This design was run with modified .lib files in place of the original ASAP7 PDK's. Gate delays, capacitances and power were changed (see the excerpt below), so these are not the results of the original ASAP7. The PDK's .lef, .gds and wire RC files are unchanged.

--- config.mk ---
export PLATFORM = asap7
export DESIGN_NAME = elastic_register_pipe
export DESIGN_NICKNAME = d
export VERILOG_FILES = /design/src/rtl/elastic_register_pipe.sv
export SDC_FILE = /design/constraint.sdc
export NUM_CORES = 1
export LEC_CHECK = 0
export ABC_AREA = 1
export BC_NLDM_LIB_FILES = /design/modified/asap7sc7p5t_AO_RVT_FF_nldm_211120.lib /design/modified/asap7sc7p5t_INVBUF_RVT_FF_nldm_220122.lib /design/modified/asap7sc7p5t_OA_RVT_FF_nldm_211120.lib /design/modified/asap7sc7p5t_SIMPLE_RVT_FF_nldm_211120.lib /design/modified/asap7sc7p5t_SEQ_RVT_FF_nldm_220123.lib
export BUFFER_PORTS_ARGS = -buffer_cell BUFx2_ASAP7_75t_R
export CAP_MARGIN = 5
export CORE_ASPECT_RATIO = 0.9
export CORE_MARGIN = 1
export CORE_UTILIZATION = 40
export CORNER = BC
export DETAILED_ROUTE_END_ITERATION = 10
export PLACE_DENSITY = 0.68
export SLEW_MARGIN = 25
export SYNTH_ARGS = -nofsm -noshare
export SYNTH_HDL_FRONTEND = slang
export SYNTH_SLANG_ARGS = --single-unit
--- constraint.sdc ---
# times in ps, capacitances in fF
create_clock -name clk -period 140 [get_ports clk]
set_clock_uncertainty 15 [all_clocks]
set_input_delay 21 -clock clk [delete_from_list [all_inputs] [get_ports clk]]
set_output_delay 21 -clock clk [all_outputs]
set_load 2 [all_outputs]
--- src/rtl/elastic_register_pipe.sv ---
// Elastic register pipeline: DEPTH valid/data stages with a combinational ready
// chain so empty stages (bubbles) are filled even while the output is stalled.
module elastic_register_pipe #(
    parameter int n     = 32,
    parameter int DEPTH = 2
) (
    input  logic                         clk,
    input  logic                         reset,
    input  logic                         recv_val,
    output logic                         recv_rdy,
    input  logic [n-1:0]                 recv_msg,
    output logic                         send_val,
    input  logic                         send_rdy,
    output logic [n-1:0]                 send_msg,
    input  logic                         flush,
    output logic [$clog2(DEPTH+1)-1:0]   occupancy
);

    localparam int OW = $clog2(DEPTH+1);

    logic [DEPTH-1:0] v;
    logic [n-1:0]     d [DEPTH];
    logic [DEPTH-1:0] rdy;
    logic [DEPTH-1:0] in_val;
    logic [n-1:0]     in_msg [DEPTH];
    logic [OW-1:0]    occ_count;

    // A stage can take new data if it is empty or its successor can take its data.
    always_comb begin
        rdy            = '0;
        rdy[DEPTH-1]   = send_rdy | ~v[DEPTH-1];
        for (int k = DEPTH - 2; k >= 0; k--) begin
            rdy[k] = rdy[k+1] | ~v[k];
        end
    end

    genvar gi;
    generate
        for (gi = 0; gi < DEPTH; gi++) begin : g_stage
            logic         v_reg;
            logic [n-1:0] d_reg;

            if (gi == 0) begin : g_head
                assign in_val[gi] = recv_val;
                assign in_msg[gi] = recv_msg;
            end else begin : g_body
                assign in_val[gi] = v[gi-1];
                assign in_msg[gi] = d[gi-1];
            end

            // A stalled stage (rdy low) keeps both valid and data untouched.
            always_ff @(posedge clk or negedge reset) begin
                if (!reset) begin
                    v_reg <= 1'b0;
                    d_reg <= '0;
                end else if (flush) begin
                    v_reg <= 1'b0;
                end else if (rdy[gi]) begin
                    v_reg <= in_val[gi];
                    if (in_val[gi]) begin
                        d_reg <= in_msg[gi];
                    end
                end
            end

            assign v[gi] = v_reg;
            assign d[gi] = d_reg;
        end
    endgenerate

    always_comb begin
        occ_count = '0;
        for (int k = 0; k < DEPTH; k++) begin
            occ_count = occ_count + OW'(v[k]);
        end
    end

    assign recv_rdy  = rdy[0] & ~flush;
    assign send_val  = v[DEPTH-1] & ~flush;
    assign send_msg  = d[DEPTH-1];
    assign occupancy = occ_count;

endmodule

--- asap7_excerpts/config.mk ---
# From asap7/config.mk (excerpt)
# A value set with ?= is a default, which the design's own settings replace.
export DONT_USE_CELLS          = *x1p*_ASAP7* *xp*_ASAP7*
export DONT_USE_CELLS          += SDF* ICG*
export PLACE_DENSITY ?= 0.60
export MIN_ROUTING_LAYER       ?= M2
export MIN_CLK_ROUTING_LAYER   ?= M4
export MAX_ROUTING_LAYER       ?= M7
--- asap7_excerpts/tech.lef ---
# From asap7/lef/asap7_tech_1x_201209.lef (excerpt)
LAYER M1
  TYPE ROUTING ;
  DIRECTION VERTICAL ;
  PITCH 0.036 ;
  WIDTH 0.018 ;
END M1
LAYER M2
  TYPE ROUTING ;
  DIRECTION HORIZONTAL ;
  WIDTH 0.018 ;
  PITCH 0.045 0.036 ;
END M2
LAYER M3
  TYPE ROUTING ;
  DIRECTION VERTICAL ;
  PITCH 0.036 ;
  WIDTH 0.018 ;
END M3
LAYER M4
  TYPE ROUTING ;
  DIRECTION HORIZONTAL ;
  PITCH 0.048 ;
  WIDTH 0.024 ;
END M4
LAYER M5
  TYPE ROUTING ;
  DIRECTION VERTICAL ;
  PITCH 0.048 ;
  WIDTH 0.024 ;
END M5
LAYER M6
  TYPE ROUTING ;
  DIRECTION HORIZONTAL ;
  PITCH 0.064 ;
  WIDTH 0.032 ;
END M6
LAYER M7
  TYPE ROUTING ;
  DIRECTION VERTICAL ;
  PITCH 0.064 ;
  WIDTH 0.032 ;
  TYPE ROUTING ;
  DIRECTION VERTICAL ;
END M7
# From asap7/lef/asap7sc7p5t_28_R_1x_220121a.lef (excerpt)
SITE asap7sc7p5t
  CLASS CORE ;
  SIZE 0.054 BY 0.270 ;
END asap7sc7p5t
--- asap7_excerpts/setRC.tcl ---
# From asap7/setRC.tcl (excerpt)
# kohm/um and fF/um, for estimates until the routed wires are extracted.
set_layer_rc -layer M2 -resistance 4.62311E-02 -capacitance 1.84542E-01
set_layer_rc -layer M3 -resistance 3.63251E-02 -capacitance 1.53955E-01
set_layer_rc -layer M4 -resistance 2.03083E-02 -capacitance 1.89434E-01
set_layer_rc -layer M5 -resistance 1.93005E-02 -capacitance 1.71593E-01
set_layer_rc -layer M6 -resistance 1.18619E-02 -capacitance 1.76146E-01
set_layer_rc -layer M7 -resistance 1.25311E-02 -capacitance 1.47030E-01
set_wire_rc -signal -resistance 3.23151E-02 -capacitance 1.73323E-01
set_wire_rc -clock -resistance 5.13971E-02 -capacitance 1.44549E-01
--- asap7_excerpts/modified/cells.lib ---
/* modified .lib (not the original values) */
/* An excerpt, not the whole library; the values are the modified ones that the flow read. It holds,
   for a selection of cell families, the type with the most instances after synthesis. It also
   covers part of the worst setup path after layout. Some of that path's arcs have their delay
   table, with only the index points near the path's slews and loads. The other tables are samples,
   cut to their first index points. Units and nominal conditions, the same in each file, are given
   once. Everything else is left out. */
/* /design/modified/asap7sc7p5t_AO_RVT_FF_nldm_211120.lib (modified) */
library (asap7sc7p5t_AO_RVT_FF_nldm_211120) {
  delay_model : table_lookup;
  capacitive_load_unit (1,ff);
  leakage_power_unit : "1pW";
  time_unit : "1ps";
  voltage_unit : "1V";
  nom_voltage : 0.77;
  lu_table_template (delay_template_7x7_x1) {
    variable_1 : input_net_transition;
    variable_2 : total_output_net_capacitance;
  }
  power_lut_template (power_template_7x7_x1) {
    variable_1 : input_transition_time;
    variable_2 : total_output_net_capacitance;
  }
  cell (AOI21x1_ASAP7_75t_R) {
    area : 0.11664;
    leakage_power () {
      value : 116.341;
    }
    pin (Y) {
      direction : output;
      function : "(!A1 * !B) + (!A2 * !B)";
      max_capacitance : 23.04;
      timing () {
        related_pin : "A1";
        timing_sense : negative_unate;
        timing_type : combinational;
        cell_rise (delay_template_7x7_x1) {
          index_1 ("5, 10");
          index_2 ("0.36, 0.72");
          values ( \
            "6.14718, 7.2145", \
            "7.1156, 8.30213" \
          );
        }
      }
      internal_power () {
        related_pin : "B";
        when : "(!A1 * !A2)";
        rise_power (power_template_7x7_x1) {
          index_1 ("5, 10");
          index_2 ("0.36, 0.72, 1.44");
          values ( \
            "0.461216, 0.468006, 0.475064", \
            "0.453454, 0.457222, 0.463867" \
          );
        }
      }
    }
    pin (A1) {
      direction : input;
      capacitance : 0.979434;
      rise_capacitance : 0.966391;
      fall_capacitance : 0.979434;
    }
    pin (A2) {
      direction : input;
      capacitance : 0.860918;
      rise_capacitance : 0.860184;
      fall_capacitance : 0.860918;
    }
    pin (B) {
      direction : input;
      capacitance : 0.98088;
      rise_capacitance : 0.98088;
      fall_capacitance : 0.978913;
    }
  }
}
/* /design/modified/asap7sc7p5t_INVBUF_RVT_FF_nldm_220122.lib (modified) */
library (asap7sc7p5t_INVBUF_RVT_FF_nldm_211120) {
  lu_table_template (delay_template_7x7_x1) {
    variable_1 : input_net_transition;
    variable_2 : total_output_net_capacitance;
  }
  cell (BUFx2_ASAP7_75t_R) {
    area : 0.0729;
    leakage_power () {
      value : 133.947;
    }
    pin (Y) {
      direction : output;
      function : "A";
      max_capacitance : 92.16;
    }
    pin (A) {
      direction : input;
      capacitance : 0.432782;
      rise_capacitance : 0.432782;
      fall_capacitance : 0.43253;
    }
  }
  cell (BUFx3_ASAP7_75t_R) {
    area : 0.08748;
    pin (Y) {
      direction : output;
      function : "A";
      max_capacitance : 92.16;
      timing () {
        related_pin : "A";
        timing_sense : positive_unate;
        timing_type : combinational;
        cell_rise (delay_template_7x7_x1) {
          index_1 ("5, 10, 20");
          index_2 ("1.44, 2.88, 5.76");
          values ( \
            "8.69932, 9.95303, 12.1264", \
            "9.84585, 11.0832, 13.2483", \
            "11.8691, 13.1212, 15.2958" \
          );
        }
        cell_fall (delay_template_7x7_x1) {
          index_1 ("10, 20");
          index_2 ("1.44, 2.88");
          values ( \
            "10.3419, 11.5506", \
            "12.6551, 13.861" \
          );
        }
      }
    }
    pin (A) {
      direction : input;
      capacitance : 0.520135;
      rise_capacitance : 0.520025;
      fall_capacitance : 0.520135;
    }
  }
  cell (INVx1_ASAP7_75t_R) {
    area : 0.04374;
    leakage_power () {
      value : 56.426;
    }
    pin (Y) {
      direction : output;
      function : "!A";
      max_capacitance : 46.08;
      timing () {
        related_pin : "A";
        timing_sense : negative_unate;
        timing_type : combinational;
        cell_rise (delay_template_7x7_x1) {
          index_1 ("5, 10");
          index_2 ("0.72, 1.44");
          values ( \
            "5.66287, 7.81609", \
            "7.27438, 9.64965" \
          );
        }
      }
    }
    pin (A) {
      direction : input;
      capacitance : 0.635856;
      rise_capacitance : 0.635821;
      fall_capacitance : 0.635856;
    }
  }
}
/* /design/modified/asap7sc7p5t_SIMPLE_RVT_FF_nldm_211120.lib (modified) */
library (asap7sc7p5t_SIMPLE_RVT_FF_nldm_250407) {
  lu_table_template (delay_template_7x7) {
    variable_1 : input_net_transition;
    variable_2 : total_output_net_capacitance;
  }
  power_lut_template (power_template_7x7) {
    variable_1 : input_transition_time;
    variable_2 : total_output_net_capacitance;
  }
  cell (NAND2x2_ASAP7_75t_R) {
    area : 0.1458;
    cell_leakage_power : 157.731;
    leakage_power () {
      value : 157.731;
    }
    pin (Y) {
      direction : output;
      function : "(!A) + (!B)";
      max_capacitance : 92.16;
      timing () {
        related_pin : "A";
        timing_sense : negative_unate;
        timing_type : combinational;
        cell_rise (delay_template_7x7) {
          index_1 ("5, 10, 20");
          index_2 ("1.44, 2.88, 5.76");
          values ( \
            "7.85627, 9.91427, 13.909", \
            "9.53559, 11.6061, 15.6263", \
            "12.4697, 14.948, 19.1422" \
          );
        }
      }
    }
    pin (A) {
      direction : input;
      capacitance : 1.78423;
      rise_capacitance : 1.78423;
      fall_capacitance : 1.73076;
    }
    pin (B) {
      direction : input;
      capacitance : 1.8885;
      rise_capacitance : 1.88526;
      fall_capacitance : 1.8885;
    }
  }
  cell (NOR2x1_ASAP7_75t_R) {
    area : 0.08748;
    cell_leakage_power : 81.195;
    leakage_power () {
      value : 81.195;
    }
    pin (Y) {
      direction : output;
      function : "(!A * !B)";
      max_capacitance : 46.08;
      timing () {
        related_pin : "B";
        timing_sense : negative_unate;
        timing_type : combinational;
        cell_rise (delay_template_7x7) {
          index_1 ("5, 10");
          index_2 ("0.72, 1.44, 2.88");
          values ( \
            "5.91331, 7.85603, 11.6029", \
            "7.27724, 9.3358, 13.1132" \
          );
        }
      }
      internal_power () {
        related_pin : "B";
        rise_power (power_template_7x7) {
          index_1 ("5, 10, 20");
          index_2 ("0.72, 1.44, 2.88");
          values ( \
            "0.699332, 0.715494, 0.728492", \
            "0.681364, 0.694766, 0.712429", \
            "0.678188, 0.684989, 0.696253" \
          );
        }
      }
    }
    pin (A) {
      direction : input;
      capacitance : 0.838869;
      rise_capacitance : 0.810618;
      fall_capacitance : 0.838869;
    }
    pin (B) {
      direction : input;
      capacitance : 0.850226;
      rise_capacitance : 0.850226;
      fall_capacitance : 0.848717;
    }
  }
  cell (NOR3x2_ASAP7_75t_R) {
    area : 0.2916;
    pin (Y) {
      direction : output;
      function : "(!A * !B * !C)";
      max_capacitance : 92.16;
      timing () {
        related_pin : "B";
        timing_sense : negative_unate;
        timing_type : combinational;
        cell_fall (delay_template_7x7) {
          index_1 ("5, 10");
          index_2 ("1.44, 2.88, 5.76");
          values ( \
            "8.44678, 10.2748, 13.7801", \
            "9.87596, 11.7314, 15.2691" \
          );
        }
      }
    }
    pin (A) {
      direction : input;
      capacitance : 2.23336;
      rise_capacitance : 2.23336;
      fall_capacitance : 2.22526;
    }
    pin (B) {
      direction : input;
      capacitance : 2.18329;
      rise_capacitance : 2.10694;
      fall_capacitance : 2.18329;
    }
    pin (C) {
      direction : input;
      capacitance : 2.02655;
      rise_capacitance : 1.94419;
      fall_capacitance : 2.02655;
    }
  }
  cell (TIEHIx1_ASAP7_75t_R) {
    area : 0.04374;
    cell_leakage_power : 1.06376;
    leakage_power () {
      value : 1.06376;
    }
    pin (H) {
      direction : output;
      function : "1";
    }
  }
  cell (XOR2x2_ASAP7_75t_R) {
    area : 0.16038;
    cell_leakage_power : 227.117;
    leakage_power () {
      value : 227.117;
    }
    pin (Y) {
      direction : output;
      function : "(A * !B) + (!A * B)";
      max_capacitance : 92.16;
      timing () {
        related_pin : "A";
        timing_sense : non_unate;
        timing_type : combinational;
        cell_rise (delay_template_7x7) {
          index_1 ("5, 10, 20");
          index_2 ("1.44, 2.88, 5.76");
          values ( \
            "17.6032, 19.5733, 22.927", \
            "18.7214, 20.6946, 24.0476", \
            "20.666, 22.6409, 25.9961" \
          );
        }
      }
    }
    pin (A) {
      direction : input;
      capacitance : 0.866369;
      rise_capacitance : 0.799286;
      fall_capacitance : 0.866369;
    }
    pin (B) {
      direction : input;
      capacitance : 0.941114;
      rise_capacitance : 0.941114;
      fall_capacitance : 0.935424;
    }
  }
}
/* /design/modified/asap7sc7p5t_SEQ_RVT_FF_nldm_220123.lib (modified) */
library (asap7sc7p5t_SEQ_RVT_FF_nldm_220123) {
  lu_table_template (delay_template_7x7) {
    variable_1 : input_net_transition;
    variable_2 : total_output_net_capacitance;
  }
  power_lut_template (passive_power_template_7x1) {
    variable_1 : input_transition_time;
  }
  cell (DFFASRHQNx1_ASAP7_75t_R) {
    area : 0.37908;
    leakage_power () {
      value : 196.391;
    }
    pin (QN) {
      direction : output;
      function : "IQN";
      max_capacitance : 46.08;
      timing () {
        related_pin : "CLK";
        timing_sense : non_unate;
        timing_type : rising_edge;
        cell_rise (delay_template_7x7) {
          index_1 ("10, 20");
          index_2 ("0.72, 1.44");
          values ( \
            "39.6128, 43.261", \
            "42.4018, 46.0505" \
          );
        }
      }
    }
    pin (CLK) {
      direction : input;
      capacitance : 0.508184;
      rise_capacitance : 0.508184;
      fall_capacitance : 0.507988;
      internal_power () {
        when : "(!D * !RESETN * !SETN * !QN)";
        rise_power (passive_power_template_7x1) {
          index_1 ("5, 10, 20");
          values ( \
            "0.40809, 0.402185, 0.396466" \
          );
        }
      }
    }
    pin (D) {
      direction : input;
      capacitance : 0.629663;
      rise_capacitance : 0.629663;
      fall_capacitance : 0.626716;
    }
    pin (RESETN) {
      direction : input;
      capacitance : 0.810938;
      rise_capacitance : 0.810938;
      fall_capacitance : 0.808306;
    }
    pin (SETN) {
      direction : input;
      capacitance : 1.1761;
      rise_capacitance : 1.17373;
      fall_capacitance : 1.1761;
    }
    ff (IQN,IQNN) {
      clear : "!SETN";
      clocked_on : "CLK";
      next_state : "!D";
      preset : "!RESETN";
    }
  }
}
(results with the modified .lib)
# Cells and area after synthesis, for the excerpt's cell types
[synth_cell_usage]
columns = ["lib_cell", "n", "area_um2"]
rows = [
  ["NOR2x1", 97, 8.486],
  ["DFFASRHQNx1", 66, 25.019],
  ["INVx1", 66, 2.887],
  ["AOI21x1", 34, 3.966],
  ["BUFx2", 15, 1.094],
  ["BUFx3", 8, 0.700],
  ["NAND2x2", 2, 0.292],
  ["XOR2x2", 1, 0.160],
  ["TIEHIx1", 1, 0.044],
  ["other types (4)", 72, 11.052],
  ["all cells", 362, 53.698],
]

# Slew, load and delay along the final worst setup path
# Extracted parasitics: loads include the wires, and delays are computed at the effective capacitance, not at the whole load.
[layout_path_start]
path_type = "reg2out"
launch_clock_arrival_ps = 32.6
[layout_arcs]
columns = ["lib_cell", "arc", "edge_in_out", "input_wire_delay_ps", "input_slew_ps", "fanout", "output_load_fF", "arc_delay_ps", "out_arrival_ps"]
rows = [
  ["DFFASRHQNx1", "CLK->QN", "rise->rise", 0.0, 12.1, 1, 0.53, 39.2, 71.8],
  ["BUFx3", "A->Y", "rise->rise", 0.0, 12.1, 3, 4.10, 12.2, 84.1],
  ["NOR3x2", "B->Y", "rise->fall", 0.6, 9.1, 2, 1.97, 10.3, 94.9],
  ["BUFx3", "A->Y", "fall->fall", 0.2, 14.3, 1, 0.92, 10.9, 106.0],
  ["NOR2x1", "B->Y", "fall->rise", 0.1, 3.9, 1, 0.62, 5.3, 111.4],
  ["BUFx3", "A->Y", "rise->rise", 0.0, 8.1, 1, 2.17, 10.0, 121.4],
]
[layout_path_end]
arrival_time_ps = 121.6
t_required_ps = 104.0
path_slack_ps = -17.6

(results with the modified .lib)
==> summary.txt <==
Setup WS post-layout: -17.6 ps
# DRC: 0
maximum VDD drop: 0.0115 V
IO Count: 73
CP Launch Point: g_stage[1].v_reg
cells on worst reg2reg path: 8
max-capacitance violation count: 0
CTS Root Cell: BUFx4
drt initial violations: 54
RR Startpoint: g_stage[0].v_reg
clock buffer depth: 2
DIE HEIGHT: 13.0 microns
routed wire length: 1080 microns
fin crit share: 113%
maximum fanout along the worst path: 3
RSZ-0062 raised after global routing: true
TritonRoute pass-1 iters: 3
starting density of the core: 40.9%
non-filler instance count after layout: 691
H-tree Lvls: 3
max_slew headroom: 80.1%
DP HPWL: 721 microns
die area: 185 sq um
clock transition at the registers of the reported paths: 12 ps
worst hold path class: in -> async
DR WL/cell: 1.56 microns
synthesized area per cell: 0.148 sq um
Fin. Hold Viols: 0
Overflow after GRT: 0
fin nets: 643
actual slew at the worst max-slew pin: 63.7 ps
vias in the first global route: 3,792
r2r setup slk: -17 ps
# diodes: 0
routed vias/inst: 5.55
Total GRT Usage: 7.61%
outcome: finished with violations
failing checks: negative setup slack
CTS tree: done
total clock sinks: 66
RD Place Congestion: 0.524
critical path arrival: 122 ps
placed instance count: 581
FMAX: 6350 MHz
Core Rows: 40
Slew Limit Fails: 0
Setup crit start kind: register
WP data required: 104 ps
first-pass GRT wire length: 1770 microns
Leakage: 0.0616 uW
routed via count: 3,837
worst skew pair latency: 33 ps
Worst Setup Path Type: reg -> out
Syn. warnings: 1
Power Dens Cells: 32,400 nW/um^2
Period minus WS final: 158 ps
CTS Buf Count: 9
CP Capture Type: output pin
WHS: 0.888 ps
Core Area: 131 sq um
synthesis-stage register bit count: 66
Mapped Area: 53.7 sq um
share of cells above drive strength 1: 45.5%
final setup fails: 69
overall die width: 14.2 microns
IO Port Bufs: 72
largest net degree at the start of global routing: 35
Netlist cell types: 13
Gate Count Post-Synth: 362
Seq/Total Area, Yosys: 46.6%
area growth from synthesis to layout: 47.2%
DP Worst Slack: -2.07 ps
Post-DRT Antenna Nets: 0
R2R Path End: send_msg[8]
==> cells in the mapped netlist (all sizes together) <==
master	n	area [sq um]
NOR3	64	10.3
NAND2	2	0.292
XOR2	1	0.160
AOI21	34	3.97
NOR2	100	8.92
INV	69	3.06
TIEHI	1	0.0437
BUF	23	1.79
DFFASRHQN	66	25.0
AO21	2	0.175
==> routing by layer <==
metal	vias to the layer above	global-route usage [%]	routed length (microns)
M7	-	0	0
M6	0	0	0
M5	0	2.52	38
M4	54	2.83	101
M3	206	15.9	544
M2	2063	16.1	395
M1	1514	-	-
==> cell usage in the layout, fill, tap and decap left out <==
cell type and count:
AO21x1 2, AOI21x1 34, BUFx12 1, BUFx12f 4, BUFx2 136, BUFx24 2, BUFx3 27, BUFx4 9
BUFx4f 1, BUFx6f 24, DFFASRHQNx1 66, INVx1 40, INVx2 30, INVx3 1, INVx4 1, NAND2x2 2
NOR2x1 65, NOR2x2 35, NOR3x1 60, NOR3x2 4, TIEHIx1 66, XOR2x2 1
==> metrics by stage <==
stage / area (sq um) / utilization, % / setup TNS, ps / total power [uW]
2_1_floorplan: 57.0 / - / -143 / 1490
3_3_place_gp: 65.3 / 49.8 / -1.28 / 1670
3_5_place_dp: 65.3 / 49.8 / -12.6 / 1680
4_1_cts: 77.0 / 58.6 / -837 / 2500
5_1_grt: 79.0 / 60.2 / -1206 / 2630
6_report: 79.0 / 60.2 / -946 / 2560
==> worst max-delay path by stage <==
stage	end	slack [ps]	cells after the start
after global routing	recv_rdy	-22	5
after CTS	recv_rdy	-17	5
after detailed placement	g_stage[0].d_reg[21]	-2	5
after global placement	g_stage[0].d_reg[21]	-1	5
final	recv_rdy	-18	5
after floorplan	g_stage[0].d_reg[12]	-3	6
==> what timing repair did <==
action,CTS,global route
endpoints found under the setup margin,46,93
gates cloned,4,1
hold buffers,70,1
setup buffers,7,12
endpoints found under the hold margin,99,1
pin swaps,9,7
gates resized for setup,67,36
==> critical path: stages, from the launching register on <==
cell         delay, ps
DFFASRHQNx1         39
BUFx3               12
NOR3x2              10
BUFx3               11
NOR2x1               5
BUFx3               10
==> power by group <==
group	internal [uW]	total, uW	leakage, uW	switching (uW)
registers	996	1050	0.00836	50.8
clock network	449	707	0.00314	258
logic	418	809	0.0501	390
total	1860	2560	0.0616	699
==> kinds of logic (layout without fill, tap and decap cells) <==
group           after synthesis  in the layout  share of synthesized area [%]
compound gates               36             36                           7.71
xor+xnor                      1              1                          0.299
buf+inv                      92            276                           9.04
flops                        66             66                           46.6
other cells                   1             66                         0.0815
simple gates                166            166                           36.3
==> final cells by class <==
| class | instances | area (sq um) |
|---|---|---|
| Sequential cell | 66 | 25.0 |
| Timing Repair Buffer | 191 | 16.9 |
| Clock buffer | 13 | 2.11 |
| Multi-Input combinational cell | 203 | 26.2 |
| Tie cell | 66 | 2.89 |
| Clock inverter | 3 | 0.204 |
| Inverter | 69 | 3.46 |
| Fill cell | 652 | 52.2 |
| Tap cell | 80 | 2.33 |
Power figures use the tool's default switching activity.
